==> src/rtl/cam_stream_gen_if.sv <==
// Camera-side pin bundle of the OV7670-style stream: run enable in, PCLK/D/HREF/VSYNC out.
// The master modport is the generator; the slave modport is the capture path.
interface cam_stream_gen_if;
  logic       EN;
  logic       PCLK;
  logic [7:0] D;
  logic       HREF;
  logic       VSYNC;
  logic       FRAME_START;
  logic       BUSY;

  modport master (input EN, output PCLK, D, HREF, VSYNC, FRAME_START, BUSY);
  modport slave  (output EN, input PCLK, D, HREF, VSYNC, FRAME_START, BUSY);
endinterface

==> src/rtl/cam_stream_gen.sv <==
// OV7670-style QCIF colour-bar stream transmitter (PCLK = CLK/2, RGB565 bytes on D).
// Optional macro CAM_GEN_SCROLL_EN: bars shift left by one bar per frame.
module cam_stream_gen #(
  parameter int H_ACTIVE    = 176,
  parameter int H_BLANK     = 144,
  parameter int VSYNC_LINES = 3,
  parameter int V_BACK      = 17,
  parameter int V_ACTIVE    = 144,
  parameter int V_FRONT     = 10,
  parameter int BAR_W       = 22
) (
  input  logic CLK,
  input  logic RES,
  cam_stream_gen_if.master cam
);

  localparam int LINE  = 2 * H_ACTIVE + H_BLANK;
  localparam int COL_W = $clog2(LINE);
  localparam int ROW_W = $clog2(VSYNC_LINES + V_BACK + V_ACTIVE + V_FRONT + 1);
  localparam int PIX_W = (BAR_W > 1) ? $clog2(BAR_W) : 1;

  localparam logic [COL_W-1:0] COL_LAST  = COL_W'(LINE - 1);
  localparam logic [COL_W-1:0] ACT_BYTES = COL_W'(2 * H_ACTIVE);
  localparam logic [ROW_W-1:0] VS_LAST   = ROW_W'(VSYNC_LINES - 1);
  localparam logic [ROW_W-1:0] VB_LAST   = ROW_W'(V_BACK - 1);
  localparam logic [ROW_W-1:0] VA_LAST   = ROW_W'(V_ACTIVE - 1);
  localparam logic [ROW_W-1:0] VF_LAST   = ROW_W'(V_FRONT - 1);
  localparam logic [PIX_W-1:0] PIX_LAST  = PIX_W'(BAR_W - 1);

  typedef enum logic [2:0] {
    ST_IDLE, ST_VSYNC, ST_VBACK, ST_ACTIVE, ST_VFRONT
  } state_t;

  state_t           state_reg, state_next;
  logic [COL_W-1:0] col_reg, col_next;
  logic [ROW_W-1:0] row_reg, row_next;
  logic [ROW_W-1:0] seg_last;
  logic [2:0]       bar_reg;
  logic [PIX_W-1:0] pix_reg;
  logic [2:0]       start_bar;
  logic             pclk_reg;
  logic             frame_start_reg;
  logic             start_frame;
  logic             line_end;
  logic             seg_end;
  logic             tick;
  logic             href;
  logic [15:0]      rgb;
  logic [7:0]       d;

  function automatic logic [15:0] bar_color(input logic [2:0] idx);
    case (idx)
      3'd0:    bar_color = 16'hFFFF;
      3'd1:    bar_color = 16'hFFE0;
      3'd2:    bar_color = 16'h07FF;
      3'd3:    bar_color = 16'h07E0;
      3'd4:    bar_color = 16'hF81F;
      3'd5:    bar_color = 16'hF800;
      3'd6:    bar_color = 16'h001F;
      default: bar_color = 16'h0000;
    endcase
  endfunction

  // A tick is the CLK edge on which PCLK falls.
  assign tick     = pclk_reg;
  assign line_end = (col_reg == COL_LAST);
  assign seg_end  = line_end && (row_reg == seg_last);

`ifdef CAM_GEN_SCROLL_EN
  logic [2:0] frame_cnt_reg;

  always_ff @(posedge CLK or posedge RES) begin
    if (RES) begin
      frame_cnt_reg <= 3'd0;
    end else if (tick && start_frame) begin
      frame_cnt_reg <= frame_cnt_reg + 3'd1;
    end
  end

  // The counter has already advanced past the current frame by its first active line.
  assign start_bar = frame_cnt_reg - 3'd1;
`else
  assign start_bar = 3'd0;
`endif

  always_ff @(posedge CLK or posedge RES) begin
    if (RES) begin
      state_reg       <= ST_IDLE;
      col_reg         <= '0;
      row_reg         <= '0;
      pclk_reg        <= 1'b0;
      frame_start_reg <= 1'b0;
      bar_reg         <= 3'd0;
      pix_reg         <= '0;
    end else begin
      pclk_reg        <= ~pclk_reg;
      frame_start_reg <= tick && start_frame;
      if (tick) begin
        state_reg <= state_next;
        col_reg   <= col_next;
        row_reg   <= row_next;
        if (col_next == '0) begin
          bar_reg <= start_bar;
          pix_reg <= '0;
        end else if (href && col_reg[0]) begin
          if (pix_reg == PIX_LAST) begin
            pix_reg <= '0;
            bar_reg <= bar_reg + 3'd1;
          end else begin
            pix_reg <= pix_reg + 1'b1;
          end
        end
      end
    end
  end

  always_comb begin
    seg_last    = '0;
    state_next  = state_reg;
    col_next    = line_end ? '0 : col_reg + 1'b1;
    row_next    = line_end ? row_reg + 1'b1 : row_reg;
    start_frame = 1'b0;
    case (state_reg)
      ST_IDLE: begin
        col_next = '0;
        row_next = '0;
        if (cam.EN) begin
          state_next  = ST_VSYNC;
          start_frame = 1'b1;
        end
      end
      ST_VSYNC: begin
        seg_last = VS_LAST;
        if (seg_end) begin
          state_next = ST_VBACK;
          row_next   = '0;
        end
      end
      ST_VBACK: begin
        seg_last = VB_LAST;
        if (seg_end) begin
          state_next = ST_ACTIVE;
          row_next   = '0;
        end
      end
      ST_ACTIVE: begin
        seg_last = VA_LAST;
        if (seg_end) begin
          state_next = ST_VFRONT;
          row_next   = '0;
        end
      end
      ST_VFRONT: begin
        seg_last = VF_LAST;
        if (seg_end) begin
          row_next = '0;
          if (cam.EN) begin
            state_next  = ST_VSYNC;
            start_frame = 1'b1;
          end else begin
            state_next = ST_IDLE;
          end
        end
      end
      default: state_next = ST_IDLE;
    endcase
  end

  always_comb begin
    href = (state_reg == ST_ACTIVE) && (col_reg < ACT_BYTES);
    rgb  = bar_color(bar_reg);
    d    = 8'h00;
    if (href) begin
      d = col_reg[0] ? rgb[7:0] : rgb[15:8];
    end
  end

  assign cam.PCLK        = pclk_reg;
  assign cam.D           = d;
  assign cam.HREF        = href;
  assign cam.VSYNC       = (state_reg == ST_VSYNC);
  assign cam.FRAME_START = frame_start_reg;
  assign cam.BUSY        = (state_reg != ST_IDLE);

endmodule
==> src/flat_wrapper.sv <==
// flat-port wrapper written by rule: the top's interface ports become plain ports
module cam_stream_gen_flat 
#(
  parameter int H_ACTIVE    = 176,
  parameter int H_BLANK     = 144,
  parameter int VSYNC_LINES = 3,
  parameter int V_BACK      = 17,
  parameter int V_ACTIVE    = 144,
  parameter int V_FRONT     = 10,
  parameter int BAR_W       = 22
)
  (CLK, RES, cam_EN, cam_PCLK, cam_D, cam_HREF, cam_VSYNC, cam_FRAME_START, cam_BUSY);
  cam_stream_gen_if cam_i ();
  input  logic CLK;
  input  logic RES;
  input wire logic [$bits(cam_i.EN)-1:0] cam_EN;
  output wire logic [$bits(cam_i.PCLK)-1:0] cam_PCLK;
  output wire logic [$bits(cam_i.D)-1:0] cam_D;
  output wire logic [$bits(cam_i.HREF)-1:0] cam_HREF;
  output wire logic [$bits(cam_i.VSYNC)-1:0] cam_VSYNC;
  output wire logic [$bits(cam_i.FRAME_START)-1:0] cam_FRAME_START;
  output wire logic [$bits(cam_i.BUSY)-1:0] cam_BUSY;
  assign cam_i.EN = cam_EN;
  assign cam_PCLK = cam_i.PCLK;
  assign cam_D = cam_i.D;
  assign cam_HREF = cam_i.HREF;
  assign cam_VSYNC = cam_i.VSYNC;
  assign cam_FRAME_START = cam_i.FRAME_START;
  assign cam_BUSY = cam_i.BUSY;
  cam_stream_gen #(.H_ACTIVE(H_ACTIVE), .H_BLANK(H_BLANK), .VSYNC_LINES(VSYNC_LINES), .V_BACK(V_BACK), .V_ACTIVE(V_ACTIVE), .V_FRONT(V_FRONT), .BAR_W(BAR_W)) u_core (.CLK(CLK), .RES(RES), .cam(cam_i));
endmodule
==> config.mk <==
export PLATFORM = ihp-sg13g2
export DESIGN_NAME = cam_stream_gen_flat
export DESIGN_NICKNAME = d
export VERILOG_FILES = /design/src/rtl/cam_stream_gen_if.sv /design/src/rtl/cam_stream_gen.sv /design/src/flat_wrapper.sv
export SDC_FILE = /design/constraint.sdc
export NUM_CORES = 1
export LEC_CHECK = 0
export ABC_AREA = 1
export BUFFER_PORTS_ARGS = -buffer_cell sg13g2_buf_1
export CAP_MARGIN = 20
export CORE_ASPECT_RATIO = 1.25
export CORE_MARGIN = 20
export CORE_UTILIZATION = 46
export DETAILED_ROUTE_END_ITERATION = 12
export HOLD_SLACK_MARGIN = 0.08
export PLACE_DENSITY = 0.66
export SLEW_MARGIN = 5
export SYNTH_ARGS = -nofsm -noshare
export SYNTH_HDL_FRONTEND = slang
export SYNTH_SLANG_ARGS = --single-unit
==> constraint.sdc <==
create_clock -name CLK -period 2.6 [get_ports CLK]
set_input_delay 0 -clock CLK [delete_from_list [all_inputs] [get_ports CLK]]
set_output_delay 0 -clock CLK [all_outputs]
set_load 0.02 [all_outputs]
==> results of run 1 <==
area by class of cell:
type                            count  area share (%)
Inverter                           31            5.29
Clock buffer                        9            3.93
Sequential cell                    30            44.2
Multi-Input combinational cell    157            40.7
Clock inverter                      2           0.327
Timing Repair Buffer               23            5.56
per-stage QoR:
step                area, sq um  setup WS, ps  total power (uW)  util (%)
floorplan                  3060          1410              1090         -
global placement           3150          1330              1170      50.0
finish                     3330          1270              1400      52.8
CTS                        3330          1260              1420      52.8
global route               3330          1100              1500      52.8
detailed placement         3150          1280              1170      50.0
cells in the mapped netlist:
library cell,instances,share of area [%]
a21o_1,1,0.42
a21oi_1,14,4.2
a22oi_1,1,0.35
and2_1,2,0.59
and3_1,1,0.42
buf_1,5,1.2
buf_8,1,0.77
dfrbpq_1,30,48
inv_1,29,5.2
inv_2,1,0.24
inv_4,1,0.36
nand2_1,46,11
nand2_2,2,0.71
nand3_1,22,6.5
nor2_1,30,7.1
nor2_2,2,0.71
nor2b_1,3,0.89
nor3_1,11,3.3
nor3_2,1,0.53
o21ai_1,12,3.6
or2_1,1,0.30
or3_2,1,0.47
xnor2_1,6,2.8
xor2_1,1,0.47
cell families after synthesis:
| logic type | count (synthesis) | synth area share [%] |
|---|---|---|
| simple gates | 122 | 32.4 |
| buf+inv | 37 | 7.71 |
| compound gates | 28 | 8.48 |
| xor+xnor | 7 | 3.32 |
| flops | 30 | 48.0 |
cells in the final DEF (no fill, tap or decap):
cell type and n:
nor3_2 1, dlygate4sd3_1 2, or2_1 1, xnor2_1 6, nor2_2 2, buf_4 9
a21oi_1 14, buf_1 21, a22oi_1 1, inv_1 31, o21ai_1 12, inv_2 1
and2_1 2, and3_1 1, nor3_1 11, nand2_2 2, inv_4 1, a21o_1 1
nor2b_1 3, dfrbpq_1 30, nor2_1 30, or3_2 1, xor2_1 1, nand3_1 22
nand2_1 46
layer usage:
metal   track usage (%)  share of wire, %  wire length (um)
Metal2             13.5                55              2650
Metal4                0               4.3               208
Metal3             7.64                41              1960
Metal5                0                 0                 0
worst register-to-register path, stage delays in order, from the launching register on:
cell      delay [ps]
dfrbpq_1         250
nand3_1          230
nor2_2           190
nand2_2           90
o21ai_1           90
buf_1            190
nand3_1           90
nand2_1           50
nor2_1            30
worst min-delay path by stage:
| stage | startpoint | depth (start not counted) | slack (ps) | to |
|---|---|---|---|---|
| 2_1_floorplan | cam_EN | 2 | 90 | u_core.cam.FRAME_START |
| 3_3_place_gp | cam_EN | 3 | 200 | u_core.cam.FRAME_START |
| 3_5_place_dp | cam_EN | 3 | 190 | u_core.cam.FRAME_START |
| 4_1_cts | u_core.bar_reg[2] | 2 | 300 | u_core.bar_reg[2] |
| 5_1_grt | u_core.bar_reg[2] | 2 | 310 | u_core.bar_reg[2] |
| 6_report | u_core.row_reg[6] | 2 | 300 | u_core.row_reg[6] |
power by group:
group          internal [uW]  switching (uW)  total (uW)
registers                717            45.6         763
clock network            128             108         237
logic                    122             275         398
total                    968             429        1400
timing repair:
action / 4_1_cts / 5_1_grt
hold buffers: 2 / 0
setup buffers: 0 / 0
endpoints found under the hold margin: 4 / 0
==> results.md, run 1 <==
## Timing
* number of max-fanout violations in the final report: 0
* post-route minimum period: 1330 ps
* transition time of the tightest slew-check pin: 213 ps
* worst-case clock skew: 5.51 ps
* share of the cycle needed by the critical path after routing: 51.1%
* timing-limited maximum frequency: 753 MHz
* setup violators final: 0
* unrepaired setup endpoints after global routing: no
* hold_ws: 296 ps
* summed negative setup slack over all endpoints: 0 ps
* headroom to the max-slew limit: 91.5%
* final-report max-slew violation count: 0
* final hold violation count: 0

## GRT
* wire length of the first global-routing pass: 8110 um
* GRT overflow: 0
* global-route usage over all layers: 5.13%
* antenna violations before repair: 0
* pin count of the biggest net entering global routing: 9
* via count of the first global-routing pass: 1,431

## Status
* run status: finished, final reports clean

## Die
* Die Height: 131 um
* initial cell density of the core: 48.5%
* Die W: 113 um
* well tap count: 0
* I/O Pins: 16
* number of standard-cell rows in the floorplan: 23
* Die Area: 14,800 sq um
* area of the core: 6300 sq um

## Clocking
* number of buffers on the longest clock path: 2
* clock transition at the register clock pins on the worst setup and hold paths after CTS: 40 ps
* H-Tree Level Count: 3
* CTS Sinks: 30
* cts bufs inserted: 9
* number of cells upsized or downsized after cts: 0
* CTS tree: done
* Skew-Pair Late Insertion Delay: 220 ps
* CTS Root Buffer Type: buf_4

## Route
* 1st-iter DRT viols: 86
* count of vias placed by the detailed router: 1,428
* DRC: 0
* per-cell routed wire length: 19.1 um
* number of routed nets with antenna violations: 0
* router iterations before antenna repair: 4
* final routed wirelength across all metal layers: 4820 um
* average vias per placed instance: 5.67

## Worst setup path
* Max stage delay on crit path: 250 ps
* crit path capture type: flop
* maximum fanout along the worst path: 8
* CP Capture Point: u_core.pix_reg[1]
* CP Data Arrival Time: 1440 ps
* logic depth of the worst setup path including buffers: 8
* critical path's most frequent cell: nand3_1
* worst r2r src: u_core.state_reg[1]
* crit path launch: u_core.state_reg[1]
* critical-path cell list: nand3_1 > nor2_2 > nand2_2 > o21ai_1 > buf_1 > nand3_1 > nand2_1 > nor2_1
* Reg2Reg Depth: 8
* Critical-path top delay cell: dfrbpq_1
* WS Path Type: flop to flop
* reg-to-reg endpoint: u_core.pix_reg[1]
* number of buffers and inverters on the critical path: 1
* kind of start point of the critical path: flop
* CP required: 2710 ps
* flop-to-flop setup slack: 1270 ps
* crit-path leading delay family: simple AND/OR/NAND/NOR gates

## Final layout
* number of standard cells in the layout, taps in and fillers out: 252
* filler cell count in the final layout: 387
* sequential standard cell area: 1470 sq um
* final-stage net count: 255
* layout cell share with drive strength beyond 1: 6.75%
* Inserted Diodes: 0
* multi-input gate area in the final layout: 1350 sq um
* number of flip-flops in the largest register: 9
* Syn-to-layout area delta: 8.72%

## Logic synthesis
* Post-Syn Area: 3060 sq um
* sequential area share after synthesis: 48.0%
* number of synthesized register bits: 30
* Yosys warning total: 1
* gate count after technology mapping: 224
* syn_area_per_cell: 13.7 sq um
* post-synth cell types: 24
* Post-Synthesis Net Count: 227

## Min path
* HP Class: flop to flop

## Power
* power per standard cell area: 420 nW/um^2
* Leak: 0.194 uW
* maximum ir drop on the vdd rail: 0.00761 V

## Place
* IO Port Bufs: 15
* HPWL after detailed placement: 3770 um
* number of placed instances, taps included: 239
* routability congestion estimate from global placement: 0.453

## Flow run
* Max Cap Violations: 0

Note: power is estimated with default switching activity, not from simulation.
==> run 2: changes to the inputs <==
--- a/config.mk
+++ b/config.mk
@@ -13,7 +13,7 @@
 export CORE_UTILIZATION = 46
 export DETAILED_ROUTE_END_ITERATION = 12
 export HOLD_SLACK_MARGIN = 0.08
-export PLACE_DENSITY = 0.66
+export PLACE_DENSITY = 0.68
 export SLEW_MARGIN = 5
 export SYNTH_ARGS = -nofsm -noshare
 export SYNTH_HDL_FRONTEND = slang
==> constraint.sdc (replaced) <==
create_clock -name CLK -period 1.2 [get_ports CLK]
set_input_delay 0 -clock CLK [delete_from_list [all_inputs] [get_ports CLK]]
set_output_delay 0 -clock CLK [all_outputs]
set_load 0.02 [all_outputs]
==> results.md, run 2 (same netlist as run 1, synthesis figures left out) <==
## Clocking
* clock transition at the register clock pins on the worst setup and hold paths after CTS: 40 ps, about the same
* CTS Root Buffer Type: buf_4
* CTS tree: done
* number of buffers on the longest clock path: 2, unchanged
* cts bufs inserted: 9, unchanged
* CTS Sinks: 30, unchanged
* Skew-Pair Late Insertion Delay: 220 ps, about the same
* H-Tree Level Count: 3, unchanged

## Die
* I/O Pins: 16, unchanged
* Die W: 113 um, unchanged
* number of standard-cell rows in the floorplan: 23, unchanged
* initial cell density of the core: 48.5%, unchanged
* Die Height: 131 um, unchanged
* well tap count: 0, unchanged
* area of the core: 6300 sq um, unchanged
* Die Area: 14,800 sq um, unchanged

## Final layout
* number of flip-flops in the largest register: 9, unchanged
* Post-Route Utilization: 56.8%, +4.0 points
* most frequent cells in the layout: 38 x nand2_1, 31 x buf_1, 30 x inv_1
* Inserted Diodes: 0, unchanged
* most common cell after layout, fill and taps aside: nand2_1
* final-stage net count: 276, +8.2%
* layout cell share with drive strength beyond 1: 17.2%, +10 points
* Syn-to-layout area delta: 17.0%

## Worst setup path
* Critical-path top delay cell: dfrbpq_2
* critical-path cell list: inv_4 > nand3_1 > buf_2 > nand3_1 > nand2_1 > nor2_1 > nand2_2 > nand2_2 > buf_1 > nand3_1 > nand2_1
* crit path capture type: flop
* maximum fanout along the worst path: 6, -2
* crit path launch: u_core.state_reg[2]
* kind of start point of the critical path: flop
* Max stage delay on crit path: 220 ps, -30 ps
* CP Data Arrival Time: 1270 ps, -170 ps
* Reg2Reg Depth: 11, +3
* CP required: 1310 ps, -1400 ps
* CP Capture Point: u_core.state_reg[1]
* WS Path Type: flop to flop
* reg-to-reg endpoint: u_core.state_reg[1]
* worst r2r src: u_core.state_reg[2]
* flop-to-flop setup slack: 40 ps, -1230 ps
* critical path's most frequent cell: nand3_1

## Timing
* headroom to the max-slew limit: 89.9%, -1.6 points
* transition time of the tightest slew-check pin: 253 ps, +39.4 ps
* final hold violation count: 0, unchanged
* Worst Slack Setup Final: 43.5 ps, -1230 ps
* setup violators final: 0, unchanged
* timing-limited maximum frequency: 865 MHz, +15%
* unrepaired setup endpoints after global routing: yes
* final-report max-slew violation count: 0, unchanged
* worst-case clock skew: 5.07 ps, -0.438 ps
* post-route minimum period: 1160 ps, -172 ps
* share of the cycle needed by the critical path after routing: 96.4%, +45 points
* number of max-fanout violations in the final report: 0, unchanged

## Place
* IO Port Bufs: 15, unchanged
* Post-Place Worst Slack: -11.5 ps, -1290 ps
* routability congestion estimate from global placement: 0.463, +2.2%
* HPWL after detailed placement: 3990 um, +5.7%

## GRT
* antenna violations before repair: 0, unchanged
* global-route usage over all layers: 5.18%, +0.042 points
* GRT overflow: 0, unchanged
* pin count of the biggest net entering global routing: 9, unchanged
* wire length of the first global-routing pass: 8300 um, +2.4%
* via count of the first global-routing pass: 1,493, +4.3%

## Route
* number of routed nets with antenna violations: 0, unchanged
* 1st-iter DRT viols: 78, -9.3%
* count of vias placed by the detailed router: 1,548, +8.4%
* final routed wirelength across all metal layers: 5190 um, +7.5%
* wire length on Metal2: 2970 um, +12%
* DRC: 0, unchanged
* router iterations before antenna repair: 4, unchanged
* per-cell routed wire length: 19.0 um, -0.76%
* DR WL Metal4: 199 um, -4.3%
* Metal3 layer wire length in the routed design: 2020 um, +2.8%
* average vias per placed instance: 5.67, about the same

## Power
* power per standard cell area: 909 nW/um^2, +120%
* Leak: 0.188 uW, -3.2%
* overall power consumption: 3250 uW, +130%
* maximum ir drop on the vdd rail: 0.00708 V, -6.9%

## Status
* run status: finished, final reports clean

## Min path
* HP Class: input port to async pin

## Flow run
* Max Cap Violations: 0, unchanged

## run 2: cell types whose count changed in the layout (fill, tap and decap cells not counted), sizes merged
cell         previous run  this run
buf                    30        52
dlygate4sd3             2         1
## run 2: worst min-delay path by stage
stage | end | depth (start not counted) | slack (ps)
2_1_floorplan | u_core.cam.FRAME_START | 2 | 90
3_3_place_gp | u_core.cam.FRAME_START | 3 | 200
3_5_place_dp | u_core.cam.FRAME_START | 3 | 190
4_1_cts | u_core.state_reg[2] | 2 | 80
5_1_grt | u_core.cam.FRAME_START | 2 | 80
6_report | u_core.state_reg[2] | 2 | 80
## run 2: per-layer routing
layer	part of all wire, %	vias to the layer above	track usage (%)
Metal5	0	-	0
Metal4	3.8	0	0
Metal3	39	42	7.15
Metal2	57	674	14.4
Metal1	-	832	-
## run 2: where the power goes
group          internal (uW)  switching [uW]  total, uW
clock network            278             239        518
registers               1560            84.6       1640
logic                    405             688       1090
## run 2: through the flow
step | setup TNS, ps | hold slack (ps) | cell area, sq um | cells
after floorplan | 0 | 91.7 | 3060 | 224
after global placement | 0 | 196 | 3270 | 255
after detailed placement | -43.7 | 194 | 3270 | 255
after CTS | 0 | 82.8 | 3440 | 268
after global routing | -178 | 83.0 | 3580 | 273
final | 0 | 80.5 | 3580 | 273
## run 2: what timing repair did
action	CTS	global route
resized for setup	2	29
setup buffers	1	5
hold buffers	1	0
setup endpoints to repair	16	22
pin swaps	0	5
hold endpoints to repair	1	0
## run 2: cell type report
class / count / area, sq um
multi-input combinational: 157 / 1400
fill: 354 / 2720
clock buffer: 9 / 131
inverter: 31 / 178
timing repair buffer: 44 / 379
sequential: 30 / 1480
clock inverter: 2 / 10.9
## run 2: worst max-delay path: cells and delay by family (launching register included)
family | cells | cell delay (ps)
buffers and inverters | 3 | 250
and+or+nand+nor | 8 | 580
DFF | 1 | 220
==> run 3: changes to the inputs <==
--- a/config.mk
+++ b/config.mk
@@ -5,7 +5,6 @@
 export SDC_FILE = /design/constraint.sdc
 export NUM_CORES = 1
 export LEC_CHECK = 0
-export ABC_AREA = 1
 export BUFFER_PORTS_ARGS = -buffer_cell sg13g2_buf_1
 export CAP_MARGIN = 20
 export CORE_ASPECT_RATIO = 1.25
@@ -18,3 +17,4 @@
 export SYNTH_ARGS = -nofsm -noshare
 export SYNTH_HDL_FRONTEND = slang
 export SYNTH_SLANG_ARGS = --single-unit
+export TNS_END_PERCENT = 20
==> results.md, run 3 <==
## Logic synthesis
* Post-Syn Area: 3290 sq um, +7.5%
* number of synthesized register bits: 30, unchanged
* dominant cell by count in the synthesized netlist: dfrbpq_1
* cell types with the highest counts after synthesis: 30 x dfrbpq_1, 29 x o21ai_1, 26 x nand2_1
* predominant post-synthesis flop cell: dfrbpq_1
* Yosys warning total: 1, unchanged
* gate count after technology mapping: 226, +0.89%
* post-synth cell types: 34, +42%
* leading area contributor after synthesis: dfrbpq_1
* sequential area share after synthesis: 44.7%, -3.3 points
* share of the synthesized area in the top cell type: 44.7%, -3.3 points
* Post-Synthesis Net Count: 229, +0.88%
* syn_area_per_cell: 14.5 sq um, +6.5%
* top post-synthesis cells by area: dfrbpq_1 45%, o21ai_1 8.0%, nand2_1 5.7%, nor2_1 5.5%, a21oi_1 5.0%

## Worst setup path
* crit path capture type: flop
* WS Path Type: flop to flop
* maximum fanout along the worst path: 6, unchanged
* kind of start point of the critical path: flop
* crit-path leading delay family: simple AND/OR/NAND/NOR gates
* worst r2r src: u_core.state_reg[1]
* critical-path cell list: nand3b_1 > buf_2 > buf_4 > nor2_2 > a22oi_1 > or4_1 > mux2_1 > o21ai_1
* Max stage delay on crit path: 260 ps, +40 ps
* CP Data Arrival Time: 1350 ps, +80 ps
* Critical-path top delay cell: or4_1
* Reg2Reg Depth: 8, -3
* logic depth of the worst setup path including buffers: 8, -3
* number of buffers and inverters on the critical path: 2, -1
* CP required: 1300 ps, about the same
* crit path launch: u_core.state_reg[1]

## Status
* run status: finished with violations
* violations in the final reports: setup timing

## Timing
* summed negative setup slack over all endpoints: -184 ps, -184 ps
* share of the cycle needed by the critical path after routing: 104%, +7.6 points
* final-report max-slew violation count: 0, unchanged
* setup violators final: 6, +6
* timing-limited maximum frequency: 802 MHz, -7.3%
* final hold violation count: 0, unchanged
* post-route minimum period: 1250 ps, +91.0 ps
* headroom to the max-slew limit: 90.6%, +0.66 points
* worst-case clock skew: 3.81 ps, -1.26 ps
* number of max-fanout violations in the final report: 0, unchanged
* transition time of the tightest slew-check pin: 236 ps, -16.5 ps
* Worst Slack Setup Final: -47.5 ps, -91.0 ps
* unrepaired setup endpoints after global routing: yes

## Place
* number of placed instances, taps included: 274, +7.5%
* HPWL after detailed placement: 4490 um, +12%
* placed instance area: 3660 sq um, +12%
* Post-Place Worst Slack: -83.3 ps, -71.8 ps
* routability congestion estimate from global placement: 0.513, +11%
* IO Port Bufs: 15, unchanged

## Flow run
* Max Cap Violations: 0, unchanged

## Final layout
* layout cell share with drive strength beyond 1: 17.8%, +0.57 points
* Post-Route Utilization: 58.3%, +1.5 points
* Inserted Diodes: 0, unchanged
* final-stage net count: 301, +9.1%
* Syn-to-layout area delta: 21.3%
* post-route cell area: 3990 sq um, +11%
* most common cell after layout, fill and taps aside: buf_1
* number of flip-flops in the largest register: 9, unchanged
* number of standard cells in the layout, taps in and fillers out: 298, +9.2%
* most frequent cells in the layout: 47 x buf_1, 29 x o21ai_1, 27 x dfrbpq_1

## GRT
* via count of the first global-routing pass: 1,715, +15%
* GRT overflow: 0, unchanged
* wire length of the first global-routing pass: 9870 um, +19%
* pin count of the biggest net entering global routing: 9, unchanged
* global-route usage over all layers: 5.66%, +0.49 points
* antenna violations before repair: 0, unchanged

## Die
* area of the core: 6840 sq um, +8.5%
* number of standard-cell rows in the floorplan: 24, +4.3%
* I/O Pins: 16, unchanged
* Die Height: 135 um, +2.6%
* Die Area: 15,600 sq um, +5.0%
* well tap count: 0, unchanged
* initial cell density of the core: 48.1%, -0.46 points
* Die W: 116 um, +2.4%

## Clocking
* CTS Sinks: 30, unchanged
* clock transition at the register clock pins on the worst setup and hold paths after CTS: 40 ps, about the same
* Skew-Pair Late Insertion Delay: 220 ps, about the same
* CTS Root Buffer Type: buf_4
* CTS tree: done
* cts bufs inserted: 9, unchanged
* number of buffers on the longest clock path: 2, unchanged
* H-Tree Level Count: 3, unchanged

## Route
* count of vias placed by the detailed router: 1,767, +14%
* per-cell routed wire length: 19.9 um, +5.0%
* final routed wirelength across all metal layers: 5940 um, +15%
* DRC: 0, unchanged
* number of routed nets with antenna violations: 0, unchanged
* DR WL Metal4: 167 um, -16%
* 1st-iter DRT viols: 94, +21%
* wire length on Metal2: 3420 um, +15%
* router iterations before antenna repair: 4, unchanged
* Metal3 layer wire length in the routed design: 2360 um, +17%
* average vias per placed instance: 5.93, +4.6%

## Min path
* HP Class: input port to async pin

## Power
* power per standard cell area: 470 nW/um^2, -48%
* Leak: 0.193 uW, +2.6%
* maximum ir drop on the vdd rail: 0.00617 V, -13%

==> run 3: final timing paths <==
kind                            slack, ps                  end
worst max-delay path                  -50  u_core.state_reg[0]
worst min-delay path                  120    u_core.pix_reg[4]
worst max register to register        -50  u_core.state_reg[0]
worst min register to register        310    u_core.col_reg[8]
max in group asynchronous             790    u_core.row_reg[5]
min in group CLK                      310    u_core.col_reg[8]
==> run 3: worst register-to-register path: stages, from the launching register on <==
cell and delay [ps]:
dfrbpq_2 200, nand3b_1 130, buf_2 120, buf_4 80, nor2_2 40, a22oi_1 90
or4_1 260, mux2_1 160, o21ai_1 50
==> run 3: what timing repair did <==
action | CTS | global route
hold buffers | 1 | 0
setup buffers | 11 | 1
gates resized for setup | 16 | 13
endpoints found under the hold margin | 2 | 0
endpoints found under the setup margin | 25 | 37
pin swaps | 4 | 13
==> run 3: metrics by stage <==
stage	hold slack, ps	power (uW)
after floorplan	99.6	1360
after CTS	109	1890
after global placement	198	1370
after global routing	123	1930
final	115	1870
after detailed placement	213	1370
==> run 3: cells by family (layout without fill, tap and decap cells) <==
group           after synthesis  after routing  synth area share, %
compound gates               56             56                 16.4
buf+inv                      25             97                 5.68
simple gates                105            105                 28.7
xor+xnor                      9              9                 3.97
mux                           1              1                0.552
flops                        30             30                 44.7
==> run 3: metal layers <==
metal,vias up,GRT usage (%),part of all wire [%]
Metal1,952,-,-
Metal2,775,16.2,58
Metal3,40,7.77,40
Metal4,0,0,2.8
Metal5,-,0,0
==> run 3: cell type report <==
cell class | count | area [sq um]
clock buffers | 9 | 131
inverters | 12 | 67.1
repair buffers | 74 | 639
clock inverters | 2 | 10.9
fillers | 406 | 2850
multi-input cells | 171 | 1670
flip-flops and latches | 30 | 1480
==> run 3: power breakdown <==
| part | switching, uW | internal (uW) | total, uW |
|---|---|---|---|
| Clock | 239 | 278 | 518 |
| Sequential | 0 | 1330 | 1330 |
| Combinational | 14.9 | 8.65 | 23.6 |
